**src/rtl/pipelined_functional_unit.sv**
```systemverilog
// Fully pipelined ADD/SUB/MUL/SLT unit between a reservation station and the CDB arbiter.
// Results are formed at issue and carried through LATENCY stages; the last stage drives the bus.
module pipelined_functional_unit #(
   parameter int unsigned WIDTH   = 32,
   parameter int unsigned TAG_W   = 3,
   parameter int unsigned LATENCY = 4,
   parameter int unsigned MUL_EN  = 1,
   localparam int unsigned CNT_W  = $clog2(LATENCY + 1)
) (
   input  logic             clk,
   input  logic             rst,
   input  logic             flush,
   input  logic             in_valid,
   output logic             in_ready,
   input  logic [1:0]       in_op,
   input  logic [WIDTH-1:0] in_a,
   input  logic [WIDTH-1:0] in_b,
   input  logic [TAG_W-1:0] in_tag,
   output logic             bus_valid,
   input  logic             bus_grant,
   output logic [TAG_W-1:0] bus_tag,
   output logic [WIDTH-1:0] bus_value,
   output logic [CNT_W-1:0] busy_count
);

   typedef enum logic [1:0] {
      OpAdd = 2'b00,
      OpSub = 2'b01,
      OpMul = 2'b10,
      OpSlt = 2'b11
   } op_e;

   localparam int unsigned Last = LATENCY - 1;

   logic [LATENCY-1:0] valid_q, valid_d;
   logic [TAG_W-1:0]   tag_q [LATENCY];
   logic [TAG_W-1:0]   tag_d [LATENCY];
   logic [WIDTH-1:0]   res_q [LATENCY];
   logic [WIDTH-1:0]   res_d [LATENCY];
   logic [CNT_W-1:0]   cnt_q, cnt_d;

   logic             advance;
   logic             accept;
   op_e              op;
   logic [WIDTH-1:0] sum;
   logic [WIDTH-1:0] diff;
   logic [WIDTH-1:0] prod;
   logic             lt;
   logic [WIDTH-1:0] alu_res;

   // The whole pipe moves together; a held output freezes every stage behind it.
   assign advance  = !valid_q[Last] || bus_grant;
   assign in_ready = advance && !flush && !rst;
   assign accept   = in_valid && in_ready;

   assign op   = op_e'(in_op);
   assign sum  = in_a + in_b;
   assign diff = in_a - in_b;
   assign lt   = $signed(in_a) < $signed(in_b);

   generate
      if (MUL_EN != 0) begin : g_mul
         assign prod = in_a * in_b;
      end else begin : g_no_mul
         assign prod = '0;
      end
   endgenerate

   always_comb begin
      alu_res = '0;
      case (op)
         OpAdd:   alu_res = sum;
         OpSub:   alu_res = diff;
         OpMul:   alu_res = prod;
         OpSlt:   alu_res = {{(WIDTH - 1){1'b0}}, lt};
         default: alu_res = '0;
      endcase
   end

   always_comb begin
      valid_d = valid_q;
      tag_d   = tag_q;
      res_d   = res_q;
      if (flush) begin
         // Data is left stale; only the valid bits matter after a kill.
         valid_d = '0;
      end else if (advance) begin
         for (int i = 1; i < int'(LATENCY); i++) begin
            valid_d[i] = valid_q[i-1];
            tag_d[i]   = tag_q[i-1];
            res_d[i]   = res_q[i-1];
         end
         valid_d[0] = accept;
         tag_d[0]   = in_tag;
         res_d[0]   = alu_res;
      end
      cnt_d = '0;
      for (int i = 0; i < int'(LATENCY); i++) begin
         cnt_d = cnt_d + CNT_W'(valid_d[i]);
      end
   end

   always_ff @(posedge clk) begin
      if (rst) begin
         valid_q <= '0;
         cnt_q   <= '0;
         for (int i = 0; i < int'(LATENCY); i++) begin
            tag_q[i] <= '0;
            res_q[i] <= '0;
         end
      end else begin
         valid_q <= valid_d;
         cnt_q   <= cnt_d;
         tag_q   <= tag_d;
         res_q   <= res_d;
      end
   end

   assign bus_valid  = valid_q[Last] && !flush;
   assign bus_tag    = tag_q[Last];
   assign bus_value  = res_q[Last];
   assign busy_count = cnt_q;

endmodule

```
**config.mk**
```make
export PLATFORM = ihp-sg13g2
export DESIGN_NAME = pipelined_functional_unit
export DESIGN_NICKNAME = d
export VERILOG_FILES = /design/src/rtl/pipelined_functional_unit.sv
export SDC_FILE = /design/constraint.sdc
export NUM_CORES = 2
export LEC_CHECK = 0
export BUFFER_PORTS_ARGS = -buffer_cell sg13g2_buf_2
export CAP_MARGIN = 0
export CORE_UTILIZATION = 44
export DETAILED_ROUTE_END_ITERATION = 6
export PLACE_DENSITY_LB_ADDON = 0.3
export SETUP_SLACK_MARGIN = 0.5
export SLEW_MARGIN = 20
export SYNTH_ARGS = -nofsm -noshare
export SYNTH_HDL_FRONTEND = slang
export SYNTH_SLANG_ARGS = --single-unit
```
**constraint.sdc**
```tcl
create_clock -name clk -period 5 [get_ports clk]
set_input_delay 1.25 -clock clk [delete_from_list [all_inputs] [get_ports clk]]
set_output_delay 1.25 -clock clk [all_outputs]
set_load 0.02 [all_outputs]
```
==> summary.txt <==
Outcome
  • Status: finished with violations
  • Failing checks: max-fanout violations, negative setup slack

Synth
  • FF+latch count, synth: 147
  • Netlist cell types: 37
  • Syn_area_per_cell: 11.15 µm²
  • Post-synthesis compound-gate area fraction: 0.1932
  • Post-synthesis simple-gate area fraction: 0.3186
  • Largest family of logic cells by synthesized area: simple AND/OR/NAND/NOR gates
  • Syn. warnings: 1
  • Seq/Total Area, Yosys: 0.1300
  • Top-area cell type share of the netlist area: 0.1926
  • Cells after Synth: 4971
  • Yosys top cell by area: xnor2_1
  • Xor/xnor cell area share of the yosys netlist: 0.2523
  • Cell Area, Synth: 55410 µm²
  • Area contributors post-synth: xnor2_1 (19%), nand2_1 (14%), dfrbpq_1 (13%)
  • Post-synthesis mux area share: 0.006877

Floorplanning
  • Initial Util: 0.4449
  • Number of core rows: 93
  • Core area: 124500 µm²
  • DIE WIDTH: 389.9 µm
  • Die H: 389.9 µm
  • Tapcells: 0
  • Io pins: 114
  • Die area: 152000 µm²

Global route
  • Metal4 usage: 0.004240
  • Metal2 Use GR: 0.2982
  • Grt ovf: 0
  • First-pass GRT wire length: 223800 µm
  • Total track usage: 0.1192
  • Initial antenna violation count: 0
  • Number of global-route vias before repair: 35060
  • Grt Metal3 use: 0.1853
  • Most Crowded Layer GR: Metal2
  • Largest net degree at the start of global routing: 17

Setup path
  • CP Capture Type: flip-flop
  • Slowest Stage Delay on Critical Path: 0.22 ns
  • Reg-to-reg slack, setup: 3.20 ns
  • Crit-path max FO: 5
  • Slowest CP cell: o21ai_1
  • Worst R2R Path Depth: 9
  • Critical Path RT: 5.16 ns
  • Crit start category: input port
  • Crit path kind: input port to flip-flop
  • Critical Path AT: 5.55 ns
  • Critical path's top delay family: compound AO/OA/AOI/OAI gates
  • Crit path buffers/inverters: 18
  • Critical path's most frequent cell: buf_1
  • R2r startpoint: valid_q[3]
  • Reg2Reg Capture Point: tag_q[5]

Layout
  • Layout area overhead: 28.67%
  • Nets: 6641
  • Most frequent cells in the layout: buf_1 (1453), nand2_1 (1014), xnor2_1 (735)
  • Most common cell after layout, fill and taps aside: buf_1
  • Inserted Diodes: 0
  • Share of layout cells above drive strength 1: 0.09137

Clock network
  • Sink Count: 147
  • Total CTS buffers: 49
  • Clk Latency, worst-skew pair: 0.29 ns
  • Clk buf depth: 3
  • CTS tree: built
  • Root Buffer: buf_16
  • # H-tree levels: 5
  • CTS clk-pin slew, worst paths: 0.02 ns

Min path
  • Hold wc startpoint: res_q[54]
  • Hold Path Stages: 2
  • Worst min path class: flip-flop to flip-flop
  • Worst hold endpoint: bus_value[22]

Timing
  • Tcrit/Tclk final: 1.078
  • Slew margin rel.: 0.8242
  • Final setup margin: -0.3884 ns
  • RSZ-0062 raised after global routing: true
  • Max-fanout violation count: 1
  • Fmax: 185.6 MHz
  • Final setup violation count: 14
  • Clock Skews: 0.006784 ns
  • Total Negative Setup Slacks: -3.625 ns
  • Worst Max-Slew Pin Slew: 0.4408 ns
  • Final Hold Vio Count: 0
  • Slew Limit Fails: 0
  • Tmin final: 5.388 ns

Route
  • Initial DRC count: 2470
  • First-pass DRT Iterations: 5
  • DR WL Metal4: 9430 µm
  • Metal2 Wirelength: 73810 µm
  • Vias per cell: 5.665
  • Vias after detailed routing: 37270
  • WL/cell: 21.97 µm
  • Routed WL: 144500 µm
  • Final ANT Viol Nets: 0
  • Metal3 wire length: 61170 µm
  • Drt drc: 0

Placed design
  • Gpl congestion: 0.4929
  • Detailed placement HPWL: 117200 µm
  • Port bufs: 113

Run
  • MaxCap Viol Count: 0
## final cells by class
cell class	instances	area [µm²]
repair buffers	1888	16930
flip-flops and latches	147	7201
clock buffers	49	2223
clock inverters	13	70.76
inverters	94	518.9
fillers	7285	53240
tie cells	147	1067
multi-input cells	4240	43280
## timing repair
| item | CTS | global route |
|---|---|---|
| gates resized for setup | 221 | 99 |
| setup buffers | 287 | 43 |
| hold buffers | 0 | 0 |
| endpoints found under the setup margin | 17 | 22 |
| pin swaps | 227 | 131 |
## logic make-up (layout without fill, tap and decap cells)
| group | Yosys count | after routing |
|---|---|---|
| other | 1 | 147 |
| AO/OA/AOI/OAI | 1087 | 1087 |
| flip-flops | 147 | 147 |
| AND/OR/NAND/NOR | 2169 | 2169 |
| XOR/XNOR | 963 | 963 |
| multiplexers | 21 | 21 |
| buffers and inverters | 583 | 2044 |
## tightest hold or removal path: cells and delay by family (launching register included)
family,cells,cell delay (ns)
and+or+nand+nor,1,0.03
DFF,1,0.17
AOI/OAI and AO/OA,1,0.05
## layer usage
metal	part of all wire	vias up
Metal5	0.00064	-
Metal4	0.065	15
Metal1	-	19390
Metal2	0.51	16460
Metal3	0.42	1401
## how the worst max path moves through the flow
stage / from / end / slack (ns) / cells past startpoint
2_1_floorplan: in_b[2] / res_q[127] / 0.06 / 32
6_report: in_a[4] / res_q[116] / -0.39 / 42
4_1_cts: in_a[0] / res_q[116] / -0.0005 / 42
5_1_grt: in_a[3] / res_q[108] / -0.65 / 43
3_5_place_dp: in_b[3] / res_q[127] / -0.70 / 30
3_3_place_gp: in_b[3] / res_q[127] / -0.66 / 30
## synthesized netlist by cell type (all sizes together)
| cell | n |
|---|---|
| inv | 94 |
| xnor2 | 735 |
| a21oi | 419 |
| nor3 | 67 |
| nor4 | 20 |
| buf | 489 |
| and3 | 23 |
| nand3b | 23 |
| or3 | 17 |
| nor2b | 84 |
| or4 | 6 |
| nand3 | 79 |
| mux2 | 21 |
| o21ai | 406 |
| nand4 | 80 |
| nor2 | 363 |
| a22oi | 114 |
| or2 | 114 |
| a221oi | 48 |
| a21o | 100 |
| and4 | 10 |
| tiehi | 1 |
| and2 | 139 |
| nand2b | 108 |
| nand2 | 1036 |
| dfrbpq | 147 |
| xor2 | 228 |
## flip-flops by register name, summed over array words and instances (netlist names)
signal      count
bus_tag         3
busy_count      3
res_q          96
tag_q           9
valid_q         4
bus_value      32
## metrics by stage
step           setup slack (ns)  area, µm²  std cells    util  hold slack (ns)
3_5_place_dp            -0.6966      64480       6186  0.5178           0.2833
2_1_floorplan           0.06176      56660       5117       -           0.2731
3_3_place_gp            -0.6597      64480       6186  0.5178           0.2781
6_report                -0.3884      71290       6578  0.5725           0.2848
4_1_cts              -0.0004912      70430       6535  0.5656           0.2771
5_1_grt                 -0.6540      71290       6578  0.5725           0.2834
Power is not shown: default switching activity piles up to over one toggle a cycle in this logic, so the estimate is an artifact.
